[src/rtl/alu_exec_unit.sv]
// rtl/alu_exec_unit.sv - handshaked ALU execution unit with bit-serial shifter
//
// Purpose: accepts one operation per valid/ready request and returns the
// registered result on a valid/ready response channel. Add, sub, and, or,
// xor finish in one cycle; sll/srl shift one bit per cycle.
//
// Ports:
//   clk, rst_n            clock, asynchronous active-low reset
//   in_valid, in_ready    request handshake
//   operand1, operand2    operands (operand2[SHAMT_W-1:0] is the shift amount)
//   opcode                1 add, 2 sub, 3 and, 4 or, 5 xor, 6 sll, 7 srl
//   out_valid, out_ready  response handshake
//   result                registered result
//   illegal               registered, set when opcode was outside 1..7
//   zero, carry, overflow status flags, present only with ALU_EXEC_FLAGS_EN
//
// Optional feature macro: ALU_EXEC_FLAGS_EN

module alu_exec_unit #(
  parameter int WIDTH   = 32,
  parameter int SHAMT_W = 5
) (
  input  logic             clk,
  input  logic             rst_n,
  input  logic             in_valid,
  output logic             in_ready,
  input  logic [WIDTH-1:0] operand1,
  input  logic [WIDTH-1:0] operand2,
  input  logic [3:0]       opcode,
  output logic             out_valid,
  input  logic             out_ready,
  output logic [WIDTH-1:0] result,
  output logic             illegal
`ifdef ALU_EXEC_FLAGS_EN
  ,
  output logic             zero,
  output logic             carry,
  output logic             overflow
`endif
);

  localparam logic [3:0] OP_ADD = 4'b0001;
  localparam logic [3:0] OP_SUB = 4'b0010;
  localparam logic [3:0] OP_AND = 4'b0011;
  localparam logic [3:0] OP_OR  = 4'b0100;
  localparam logic [3:0] OP_XOR = 4'b0101;
  localparam logic [3:0] OP_SLL = 4'b0110;
  localparam logic [3:0] OP_SRL = 4'b0111;

  typedef enum logic [1:0] {
    IDLE  = 2'd0,
    SHIFT = 2'd1,
    DONE  = 2'd2
  } state_t;

  state_t             state, state_nxt;
  logic               alive;       // low during reset, high from first edge after release
  logic [SHAMT_W-1:0] count;
  logic               shift_left;
  logic               accept;
  logic               is_shift;
  logic [SHAMT_W-1:0] shamt_in;
  logic [WIDTH-1:0]   shifted;

  assign in_ready  = alive && (state == IDLE);
  assign out_valid = (state == DONE);
  assign accept    = in_valid && in_ready;
  assign is_shift  = (opcode == OP_SLL) || (opcode == OP_SRL);
  assign shamt_in  = operand2[SHAMT_W-1:0];
  assign shifted   = shift_left ? (result << 1) : (result >> 1);

  always_ff @(posedge clk or negedge rst_n) begin
    if (!rst_n) begin
      state <= IDLE;
      alive <= 1'b0;
    end else begin
      state <= state_nxt;
      alive <= 1'b1;
    end
  end

  always_comb begin
    state_nxt = state;
    case (state)
      IDLE: begin
        if (accept) begin
          if (is_shift && (shamt_in != '0)) state_nxt = SHIFT;
          else                              state_nxt = DONE;
        end
      end
      // count still holds the remaining steps including this one
      SHIFT:   if (count == SHAMT_W'(1)) state_nxt = DONE;
      DONE:    if (out_ready) state_nxt = IDLE;
      default: state_nxt = IDLE;
    endcase
  end

  // result doubles as the shift working register
  always_ff @(posedge clk or negedge rst_n) begin
    if (!rst_n) begin
      result     <= '0;
      illegal    <= 1'b0;
      count      <= '0;
      shift_left <= 1'b0;
    end else if (accept) begin
      illegal    <= 1'b0;
      count      <= '0;
      shift_left <= 1'b0;
      case (opcode)
        OP_ADD: result <= operand1 + operand2;
        OP_SUB: result <= operand1 - operand2;
        OP_AND: result <= operand1 & operand2;
        OP_OR:  result <= operand1 | operand2;
        OP_XOR: result <= operand1 ^ operand2;
        OP_SLL, OP_SRL: begin
          result     <= operand1;
          count      <= shamt_in;
          shift_left <= (opcode == OP_SLL);
        end
        default: begin
          result  <= '0;
          illegal <= 1'b1;
        end
      endcase
    end else if (state == SHIFT) begin
      result <= shifted;
      count  <= count - SHAMT_W'(1);
    end
  end

`ifdef ALU_EXEC_FLAGS_EN
  logic [WIDTH:0] add_full;
  logic [WIDTH:0] sub_full;
  logic           shift_out;

  assign add_full  = {1'b0, operand1} + {1'b0, operand2};
  assign sub_full  = {1'b0, operand1} + {1'b0, ~operand2} + (WIDTH+1)'(1);
  assign shift_out = shift_left ? result[WIDTH-1] : result[0];

  always_ff @(posedge clk or negedge rst_n) begin
    if (!rst_n) begin
      zero     <= 1'b0;
      carry    <= 1'b0;
      overflow <= 1'b0;
    end else if (accept) begin
      carry    <= 1'b0;
      overflow <= 1'b0;
      case (opcode)
        OP_ADD: begin
          zero     <= (add_full[WIDTH-1:0] == '0);
          carry    <= add_full[WIDTH];
          overflow <= (operand1[WIDTH-1] == operand2[WIDTH-1]) &&
                      (add_full[WIDTH-1] != operand1[WIDTH-1]);
        end
        OP_SUB: begin
          zero     <= (sub_full[WIDTH-1:0] == '0);
          carry    <= sub_full[WIDTH];
          overflow <= (operand1[WIDTH-1] != operand2[WIDTH-1]) &&
                      (sub_full[WIDTH-1] != operand1[WIDTH-1]);
        end
        OP_AND:         zero <= ((operand1 & operand2) == '0);
        OP_OR:          zero <= ((operand1 | operand2) == '0);
        OP_XOR:         zero <= ((operand1 ^ operand2) == '0);
        OP_SLL, OP_SRL: zero <= (operand1 == '0);
        default:        zero <= 1'b1;
      endcase
    end else if (state == SHIFT) begin
      zero  <= (shifted == '0);
      carry <= shift_out;
    end
  end
`endif

endmodule

[config.mk]
export PLATFORM = ihp-sg13g2
export DESIGN_NAME = alu_exec_unit
export DESIGN_NICKNAME = d
export VERILOG_FILES = /design/src/rtl/alu_exec_unit.sv
export SDC_FILE = /design/constraint.sdc
export NUM_CORES = 1
export LEC_CHECK = 0
export ABC_AREA = 1
export BUFFER_PORTS_ARGS = -buffer_cell sg13g2_buf_2
export CAP_MARGIN = 20
export CORE_ASPECT_RATIO = 1.1
export CORE_MARGIN = 22
export CORE_UTILIZATION = 55
export DETAILED_ROUTE_END_ITERATION = 7
export PLACE_DENSITY_LB_ADDON = 0.1
export SYNTH_ARGS = -nofsm -noshare
export SYNTH_HDL_FRONTEND = slang
export SYNTH_SLANG_ARGS = --single-unit
[constraint.sdc]
create_clock -name clk -period 10.57 [get_ports clk]
set_input_delay 2.114 -clock clk [delete_from_list [all_inputs] [get_ports clk]]
set_output_delay 2.114 -clock clk [all_outputs]
set_load 0.005 [all_outputs]
==> results of run 1 <==
==> path summary, 6_finish.rpt <==
kind / from / endpoint
worst max-delay path: operand2[3] / result[30]
worst min-delay path: illegal / illegal
worst max register to register: state[0] / result[16]
worst min register to register: illegal / illegal
max in group asynchronous: rst_n / result[15]
min in group asynchronous: rst_n / result[1]
==> state kept, by name, indices dropped and copies added, names as in the netlist <==
name        flops
state           2
illegal         1
alive           1
shift_left      1
count           5
result         32
==> cell usage in the layout (no fill, tap or decap), types with 5 or more instances in the layout <==
cell	n
sg13g2_nor2_1	75
sg13g2_buf_8	9
sg13g2_nand2_1	166
sg13g2_nand2b_1	18
sg13g2_a21o_1	7
sg13g2_a221oi_1	28
sg13g2_nand3b_1	5
sg13g2_a21oi_1	77
sg13g2_buf_1	59
sg13g2_o21ai_1	188
sg13g2_nor2_2	12
sg13g2_nand3_1	35
sg13g2_inv_1	171
sg13g2_buf_2	106
sg13g2_nor3_1	18
sg13g2_dfrbpq_1	42
sg13g2_nand2_2	14
sg13g2_xnor2_1	37
sg13g2_a22oi_1	6
sg13g2_nor2b_1	16
==> where the power goes <==
part	switching [uW]	total [uW]	internal, uW
registers	38.7	361	323
clock network	46.4	111	64.3
logic	205	346	141
total	290	818	528
==> through the flow <==
stage                     area [um^2]    util  total power [uW]  worst slack, ns
final                           11310  0.6262             818.4            5.192
after global routing            11310  0.6262             888.0            4.791
after CTS                       11310  0.6262             823.9            5.228
after detailed placement        11060  0.6127             710.6            5.064
after global placement          11060  0.6127             709.1            5.067
after floorplan                 10100       -             578.7            5.670
==> cell type report <==
type | instances | area (um^2) | share of cell area
Clock inverter | 6 | 32.66 | 0.002888
Sequential cell | 42 | 2058 | 0.1819
Timing Repair Buffer | 165 | 1390 | 0.1229
Clock buffer | 9 | 212.3 | 0.01877
Tie cell | 1 | 7.258 | 0.0006417
Inverter | 170 | 945.3 | 0.08359
Multi-Input combinational cell | 724 | 6664 | 0.5893
==> cells by family after synthesis <==
family	synth area share
and+or+nand+nor	0.3041
DFF	0.2037
buffers and inverters	0.1358
xor gates and xnor gates	0.05605
other	0.0007185
muxes	0.001796
AOI/OAI and AO/OA	0.2978
==> per-layer routing <==
metal,vias up,track usage,part of all wire
Metal2,2904,0.2563,0.51
Metal4,2,0.002028,0.044
Metal1,3504,-,-
Metal3,158,0.1592,0.44
Metal5,-,0,0.00080
==> run metrics, run 1 <==
biggest fanout along the worst timing path 5; mapped cell area 10100 um^2; areal power density over the cells 72.37 nW/um^2; Net Count, Synth 1055; placed wire-length estimate 20.03 mm; required time worst endpoint 10.62 ns; number of buffer and inverter stages on the critical path 3; fin crit period 5.378 ns; most common library cells after synthesis 188 x sg13g2_o21ai_1, 166 x sg13g2_nand2_1, 165 x sg13g2_inv_1; clock input transition at the sequential cells of the worst setup and hold paths 0.03 ns; cell count of the worst reg-to-reg path 11; # rows 37; fraction of final layout cells sized beyond drive strength 1 0.1379; weighted congestion reported at the end of routability-driven placement 0.5231; I/O pin count 107; Syn Area/Cell 10.28 um^2; number of buffers inserted during clock tree synthesis 9; die area 32240 um^2; share of the cycle needed by the critical path after routing 0.5088; outcome finished clean; max cap viols 0; predominant post-synthesis flop cell sg13g2_dfrbpq_1; RSZ-0062 raised after global routing false; master cell of the clock root buffer sg13g2_buf_8; worst ir drop on vdd 0.002460 V; Initial Util 0.5593; family of cells with the greatest summed delay on the critical path simple AND/OR/NAND/NOR gates; dominant cell type by area after synthesis sg13g2_dfrbpq_1; number of nets in the finished design 1185; Final Skew 0.005914 ns; routed length on Metal3 10.51 mm; largest cells by area after synthesis sg13g2_dfrbpq_1 20%, sg13g2_o21ai_1 17%, sg13g2_nand2_1 12%, sg13g2_inv_1 8.9%, sg13g2_a21oi_1 6.9%; total of fill cells in the finished design 1125; pins over their fanout limit 0; maximum buffer depth of the clock tree 2; routed length on Metal2 12.20 mm; violation count after the first detailed-route iteration 296; hold depth 1; WL final 23.77 mm; post-CTS setup buffer count 0; normalized max-slew margin 0.8120; area share of the largest cell type after synthesis 0.2037; setup tns final 0 ns; critical path launch point type input pin; Via Count 6568; final instance count without filler cells 1117; class of the tightest hold or removal check register to register; Port Buf Inserts 106; number of distinct standard cells referenced by the synthesized netlist 35; insertion delay to the later sink of the worst-skew pair 0.17 ns; number of buffers inserted by hold repair at cts 0; Via-to-Cell Ratio 5.880; final hold violations 0; signal arrival time at the worst endpoint 5.43 ns; die width 173.2 um; cell total after placement 1102; Layout Area Growth over Synthesis 11.96%; most frequent cell after synthesis sg13g2_o21ai_1; count of final max-slew check failures 0; Highest Clock Rate 0.1859 GHz; placeable core region 18060 um^2; delay contributed by the slowest stage of the critical path 0.18 ns; post-DR wirelength/cell 21.28 um; CP dominant cell by count sg13g2_nor2_2; grt total ovfl 0; number of global-route vias before repair 6451; detailed-router iteration count before antenna repair 4; number of diodes 0; minimum hold slack 0.3072 ns; crit end category register; post-synthesis sequential area ratio 0.2037; synthesis-stage register bit count 42; Overall Global Routing Usage 0.1010; highest-delay cell along the critical path sg13g2_nand4_1; count of antenna-violating nets left after detailed routing 0; Chip Height 186.1 um; slew at the pin with the worst max-slew slack 0.4714 ns; post-synthesis instance total 983; Static Leakage 0.4579 uW; number of setup violations in the final report 0; number of gates on the worst path with buffers counted 30; Critical Setup Path Class input pin to register; largest net degree at the start of global routing 9; wire length of the first global-routing pass 38.51 mm; antenna violations before repair 0; H-tree levels 3; number of tap cells added at floorplan 0; CTS tree built; r2r setup slk 8.76 ns; number of warning messages in the yosys log 1; post-cts resize count 0; wire length on Metal4 1.036 mm; DRC violations left 0; number of clock sinks 42
No activity file was read; power rests on OpenSTA's default activity.
==> inputs of run 2 (changes only) <==
- clock period: 10.57 -> 5.2 ns (I/O delays scaled with it)
==> run 2 against run 1 <==
Compared with the run above: design area is essentially flat; flip-flop and latch count unchanged; clock skew shrank 0.0012 ns; clock power grew 100%; first-iteration DRC count increased by 3.4%; wire length rose by 1.2%; register-to-register slack worse by 5.4 ns; clock-buffer cell count unchanged; die area unchanged; final cell count hardly changed; worst hold slack got worse by 0.0024 ns; critical path type unchanged; largest power group unchanged.
==> run metrics, run 2 (synthesis results as in run 1) <==
most common cell after layout, fill and taps aside sg13g2_o21ai_1 (unchanged); worst ir drop on vdd 0.003633 V (was 0.002460 V); maximum buffer depth of the clock tree 2 (unchanged); grt total ovfl 0 (unchanged); Reg with most FFs result (unchanged); number of diodes 0 (unchanged); Largest regs result x32, count x5, state x2 (unchanged); CTS tree built (unchanged); Static Leakage 0.4588 uW (was 0.4579 uW); sequential share of power 0.440 (was 0.442); post-cts resize count 0 (unchanged); insertion delay to the later sink of the worst-skew pair 0.18 ns (was 0.17 ns); RSZ-0062 raised after global routing false (unchanged); routed length on Metal3 10.73 mm (was 10.51 mm); crit end category register (unchanged); weighted congestion reported at the end of routability-driven placement 0.5172 (was 0.5231); number of buffers inserted by hold repair at cts 0 (unchanged); proportion of power drawn by combinational gates 0.428 (was 0.423); routed length on Metal2 12.36 mm (was 12.20 mm); cell count of the worst reg-to-reg path 11 (unchanged); signal arrival time at the worst endpoint 4.24 ns (was 5.43 ns); delay contributed by the slowest stage of the critical path 0.18 ns (about the same); Layout Area Growth over Synthesis 12.04% (was 11.96%); register area 2058 um^2 (unchanged); antenna violations before repair 0 (unchanged); normalized max-slew margin 0.8016 (was 0.8120); Critical Setup Path Class input pin to register (unchanged); Overall Global Routing Usage 0.09904 (was 0.1010); post-DR wirelength/cell 21.50 um (was 21.28 um); # rows 37 (unchanged); areal power density over the cells 147.8 nW/um^2 (was 72.37 nW/um^2); Initial Util 0.5593 (unchanged); pins over their fanout limit 0 (unchanged); WL final 24.04 mm (was 23.77 mm); share of the cycle needed by the critical path after routing 0.8036; count of final max-slew check failures 0 (unchanged); number of setup violations in the final report 0 (unchanged); fraction of final layout cells sized beyond drive strength 1 0.1377 (was 0.1379); final hold violations 0 (unchanged); H-tree levels 3 (unchanged); most frequent cells in the layout 188 x sg13g2_o21ai_1, 171 x sg13g2_inv_1, 166 x sg13g2_nand2_1, 106 x sg13g2_buf_2, 77 x sg13g2_a21oi_1 (unchanged); fin crit period 4.179 ns; max cap viols 0 (unchanged); number of nets in the finished design 1186 (was 1185); master cell of the clock root buffer sg13g2_buf_8 (unchanged); clock input transition at the sequential cells of the worst setup and hold paths 0.03 ns (about the same); critical path launch point type input pin (unchanged); number of tap cells added at floorplan 0 (unchanged); Final Skew 0.004667 ns (was 0.005914 ns); Via-to-Cell Ratio 5.900 (was 5.880); Chip Height 186.1 um (unchanged); largest net degree at the start of global routing 9 (unchanged); Placed Instance Area 11070 um^2 (was 11060 um^2); violation count after the first detailed-route iteration 306 (was 296); I/O pin count 107 (unchanged); total of fill cells in the finished design 1112 (was 1125); clock network fraction of design power 0.133 (was 0.136); Sw Share 0.3578 (was 0.3541); Port Buf Inserts 106 (unchanged); required time worst endpoint 5.26 ns (was 10.62 ns); outcome finished clean (unchanged); post-CTS setup buffer count 0 (unchanged); Highest Clock Rate 0.2393 GHz; hold depth 2 (was 1); wire length on Metal4 949 um (was 1.036 mm); placed wire-length estimate 20.28 mm (was 20.03 mm); setup tns final 0 ns (unchanged); final design instance area without fill 11320 um^2 (was 11310 um^2); wire length of the first global-routing pass 37.15 mm (was 38.51 mm); biggest fanout along the worst timing path 5 (unchanged); placeable core region 18060 um^2 (unchanged); slew at the pin with the worst max-slew slack 0.4974 ns (was 0.4714 ns); die width 173.2 um (unchanged); class of the tightest hold or removal check register to register (unchanged); flip-flop count of the largest register, all copies and words added 32 (unchanged); Psw 598.4 uW (was 289.8 uW); number of clock sinks 42 (unchanged); DRC violations left 0 (unchanged); highest-delay cell along the critical path sg13g2_nand3b_1 (was sg13g2_nand4_1); CP dominant cell by count sg13g2_nor2_2 (unchanged); Pint 1074 uW (was 528.1 uW); detailed-router iteration count before antenna repair 4 (unchanged); number of global-route vias before repair 6234 (was 6451); number of buffers inserted during clock tree synthesis 9 (unchanged); Via Count 6596 (was 6568); count of antenna-violating nets left after detailed routing 0 (unchanged); die area 32240 um^2 (unchanged); multi-input gate area in the final layout 6664 um^2 (unchanged)
[run 2: final timing paths]
path                               to  slack (ns)   startpoint
setup reg to reg           result[16]        3.31     state[0]
hold / removal              result[0]        0.30    result[0]
hold reg to reg             result[0]        0.30    result[0]
min in group asynchronous   result[1]        1.06        rst_n
max in group asynchronous  result[11]        3.59        rst_n
setup / recovery           result[31]        1.02  operand2[2]
[run 2: routing by layer]
layer   vias up  GRT usage  part of all wire
Metal5        -          0          0.000083
Metal4        2  0.0004345             0.039
Metal3      176     0.1568              0.45
Metal2     2908     0.2517              0.51
Metal1     3510          -                 -
[run 2: area by class of cell]
| class | count | area share |
|---|---|---|
| tie | 1 | 0.0006413 |
| sequential | 42 | 0.1818 |
| clock buffer | 9 | 0.01876 |
| clock inverter | 6 | 0.002886 |
| inverter | 170 | 0.08353 |
| timing repair buffer | 166 | 0.1235 |
| multi-input combinational | 724 | 0.5889 |
[run 2: power by group through the flow]
| stage | clock network [uW] | registers, uW | logic [uW] |
|---|---|---|---|
| 2_1_floorplan | 0 | 719 | 458 |
| 3_3_place_gp | 0 | 741 | 703 |
| 3_5_place_dp | 0 | 739 | 710 |
| 4_1_cts | 225 | 737 | 713 |
| 5_1_grt | 239 | 749 | 808 |
| 6_report | 222 | 735 | 715 |
[run 2: per-stage QoR]
stage	setup WS [ns]	std cells	hold slack (ns)	utilization	power (uW)
after floorplan	1.374	983	0.2861	-	1176
after detailed placement	0.8689	1103	0.3028	0.6131	1450
after CTS	1.044	1118	0.3112	0.6266	1675
final	1.021	1118	0.3048	0.6266	1672
after global routing	0.6370	1118	0.3240	0.6266	1796
after global placement	0.9603	1103	0.3019	0.6131	1444
[run 2: critical path, delay by kind of cell]
family	cells	cell delay, ns
AO/OA/AOI/OAI	3	0.28
XOR/XNOR	1	0.12
buffers and inverters	2	0.14
AND/OR/NAND/NOR	28	2.66
==> inputs of run 3 (changes only) <==
- CORE_UTILIZATION: 55 -> 54
- clock period: 5.2 -> 3.6 ns (I/O delays scaled with it)
==> run 3 against run 2 <==
Compared with the run above: largest power group is now combinational cells; the flow now finishes with violations (negative setup slack); sequential share of layout area down 1.9 points; critical path type unchanged; flip-flop and latch count unchanged; critical path depth up 4.
==> run metrics, run 3 (synthesis results as in run 1) <==
Port Buf Inserts 106 (unchanged); number of setup violations in the final report 1 (was 0); number of clock sinks 42 (unchanged); weighted congestion reported at the end of routability-driven placement 0.5235 (was 0.5172); final hold violations 0 (unchanged); placeable core region 18190 um^2 (was 18060 um^2); pins over their fanout limit 0 (unchanged); detailed-router iteration count before antenna repair 5 (was 4); maximum buffer depth of the clock tree 2 (unchanged); Initial Util 0.5552 (was 0.5593); CP dominant cell by count sg13g2_nand2_2 (was sg13g2_nor2_2); Largest regs result x32, count x5, state x2 (unchanged); violation count after the first detailed-route iteration 382 (was 306); Critical Setup Path Class input pin to register (unchanged); slew at the pin with the worst max-slew slack 0.5444 ns (was 0.4974 ns); Static Leakage 0.3899 uW (was 0.4588 uW); largest net degree at the start of global routing 9 (unchanged); antenna violations before repair 0 (unchanged); grt total ovfl 0 (unchanged); Layout Area Growth over Synthesis 25.36% (was 12.04%); flip-flop count of the largest register, all copies and words added 32 (unchanged); reg-to-reg critical path startpoint state[1] (was state[0]); most common cell after layout, fill and taps aside sg13g2_buf_1 (was sg13g2_o21ai_1); Via Count 7132 (was 6596); Chip Height 187.4 um (was 186.1 um); critical path launch point type input pin (unchanged); violated checks negative setup slack; clock input transition at the sequential cells of the worst setup and hold paths 0.03 ns (about the same); delay contributed by the slowest stage of the critical path 0.17 ns (was 0.18 ns); master cell of the clock root buffer sg13g2_buf_8 (unchanged); Highest Clock Rate 0.2761 GHz; register area 2058 um^2 (unchanged); die area 32690 um^2 (was 32240 um^2); Overall Global Routing Usage 0.1022 (was 0.09904); die width 174.4 um (was 173.2 um); number of buffers inserted by hold repair at cts 0 (unchanged); endpoint of the worst hold-timing path result[0] (unchanged); most frequent cells in the layout 199 x sg13g2_buf_1, 188 x sg13g2_o21ai_1, 168 x sg13g2_inv_1, 144 x sg13g2_nand2_1, 109 x sg13g2_buf_2 (was 188 x sg13g2_o21ai_1, 171 x sg13g2_inv_1, 166 x sg13g2_nand2_1, 106 x sg13g2_buf_2, 77 x sg13g2_a21oi_1); crit end category register (unchanged); final design instance area without fill 12660 um^2 (was 11320 um^2); count of final max-slew check failures 0 (unchanged); total of fill cells in the finished design 1086 (was 1112); max cap viols 0 (unchanged); RSZ-0062 raised after global routing true (was false); number of global-route vias before repair 6737 (was 6234); share of the core filled with cells in the final layout 0.6960 (was 0.6266); number of buffers inserted during clock tree synthesis 9 (unchanged); biggest fanout along the worst timing path 3 (was 5); Final Skew 0.004422 ns (was 0.004667 ns); outcome complete, but fails checks (was finished clean); I/O pin count 107 (unchanged); startpoint of the most critical hold path result[0] (unchanged); WL final 25.47 mm (was 24.04 mm); final instance count without filler cells 1264 (was 1118); number of tap cells added at floorplan 0 (unchanged); Reg with most FFs result (unchanged); count of antenna-violating nets left after detailed routing 0 (unchanged); Psw 888.2 uW (was 598.4 uW); final setup margin -0.02234 ns (was 1.021 ns); Placed Instance Area 11940 um^2 (was 11070 um^2); post-DR wirelength/cell 20.15 um (was 21.50 um); r2r setup slk 1.73 ns (was 3.31 ns); placed wire-length estimate 21.20 mm (was 20.28 mm); normalized max-slew margin 0.7829 (was 0.8016); CTS tree built (unchanged); fin crit period 3.622 ns; R2R Path End result[7] (was result[16]); insertion delay to the later sink of the worst-skew pair 0.18 ns (about the same); number of diodes 0 (unchanged); multi-input gate area in the final layout 6817 um^2 (was 6664 um^2); setup tns final -0.02234 ns (was 0 ns); Pint 1599 uW (was 1074 uW); worst ir drop on vdd 0.003648 V (was 0.003633 V); wire length of the first global-routing pass 40.13 mm (was 37.15 mm); cell total after placement 1222 (was 1103); clock network fraction of design power 0.131 (was 0.133); Via-to-Cell Ratio 5.642 (was 5.900); fraction of final layout cells sized beyond drive strength 1 0.1582 (was 0.1377); cell count of the worst reg-to-reg path 10 (was 11); DRC violations left 0 (unchanged); highest-delay cell along the critical path sg13g2_nand3b_1 (unchanged); H-tree levels 3 (unchanged); number of nets in the finished design 1332 (was 1186); share of the cycle needed by the critical path after routing 1.006; signal arrival time at the worst endpoint 3.68 ns (was 4.24 ns); areal power density over the cells 196.5 nW/um^2 (was 147.8 nW/um^2); hold depth 2 (unchanged); # rows 37 (unchanged); proportion of power drawn by combinational gates 0.443 (was 0.428); sequential share of power 0.426 (was 0.440); class of the tightest hold or removal check register to register (unchanged); Sw Share 0.3570 (was 0.3578); required time worst endpoint 3.66 ns (was 5.26 ns)
-- run 3: cell count changes in the layout (fill, tap and decap cells not counted), moves of 3 or more --
| cell | change |
|---|---|
| sg13g2_buf_1 | +139 |
| sg13g2_nand2_1 | -22 |
| sg13g2_nand2_2 | +22 |
| sg13g2_a21oi_1 | -4 |
| sg13g2_a21oi_2 | +4 |
| sg13g2_nor2_1 | -4 |
| sg13g2_nor2_2 | +4 |
| sg13g2_nor3_1 | -4 |
| sg13g2_nor3_2 | +4 |
| sg13g2_buf_2 | +3 |
| sg13g2_inv_1 | -3 |
-- run 3: critical path: cells and delay by family --
kind,cells,cell delay (ns)
buffers and inverters,6,0.35
AND/OR/NAND/NOR,31,2.50
XOR/XNOR,1,0.11
-- run 3: stage by stage --
stage	total power, uW	setup slack [ns]	hold slack (ns)
2_1_floorplan	1699	0.09418	0.2861
3_5_place_dp	2135	-0.09705	0.2986
3_3_place_gp	2116	-0.009332	0.2987
4_1_cts	2464	0.08399	0.3084
5_1_grt	2680	-0.2749	0.3182
6_report	2488	-0.02234	0.3023
-- run 3: worst max path at each step --
stage	start	endpoint	slack, ns	cells after the start
after floorplan	operand2[0]	result[30]	0.09	30
after global placement	operand2[2]	result[30]	-0.009	31
after detailed placement	operand2[2]	result[31]	-0.1	35
after CTS	operand2[2]	result[31]	0.08	35
after global routing	operand2[1]	result[31]	-0.27	33
final	operand2[1]	result[31]	-0.02	38
-- run 3: final cells by class --
type | instances | area share
Tie cell | 1 | 0.0005731
Sequential cell | 42 | 0.1625
Timing Repair Buffer | 312 | 0.2030
Inverter | 170 | 0.07623
Clock buffer | 9 | 0.01676
Clock inverter | 6 | 0.002579
Multi-Input combinational cell | 724 | 0.5383
-- run 3: power by group through the flow --
| stage | clock network (uW) | logic, uW | registers [uW] |
|---|---|---|---|
| final | 325 | 1100 | 1060 |
| after global routing | 348 | 1250 | 1080 |
| after CTS | 330 | 1070 | 1060 |
| after detailed placement | 0 | 1070 | 1070 |
| after global placement | 0 | 1050 | 1070 |
| after floorplan | 0 | 661 | 1040 |
-- run 3: metal layers --
metal | part of all wire | routed length (um) | track usage | vias up
Metal1 | - | - | - | 3803
Metal2 | 0.52 | 13240 | 0.2540 | 3121
Metal3 | 0.43 | 11050 | 0.1648 | 202
Metal4 | 0.046 | 1175 | 0 | 6
Metal5 | 0.00031 | 8 | 0 | -
-- run 3: what timing repair did --
item	CTS	global route
resized for setup	0	52
setup buffers	0	27
endpoints found under the setup margin	0	10
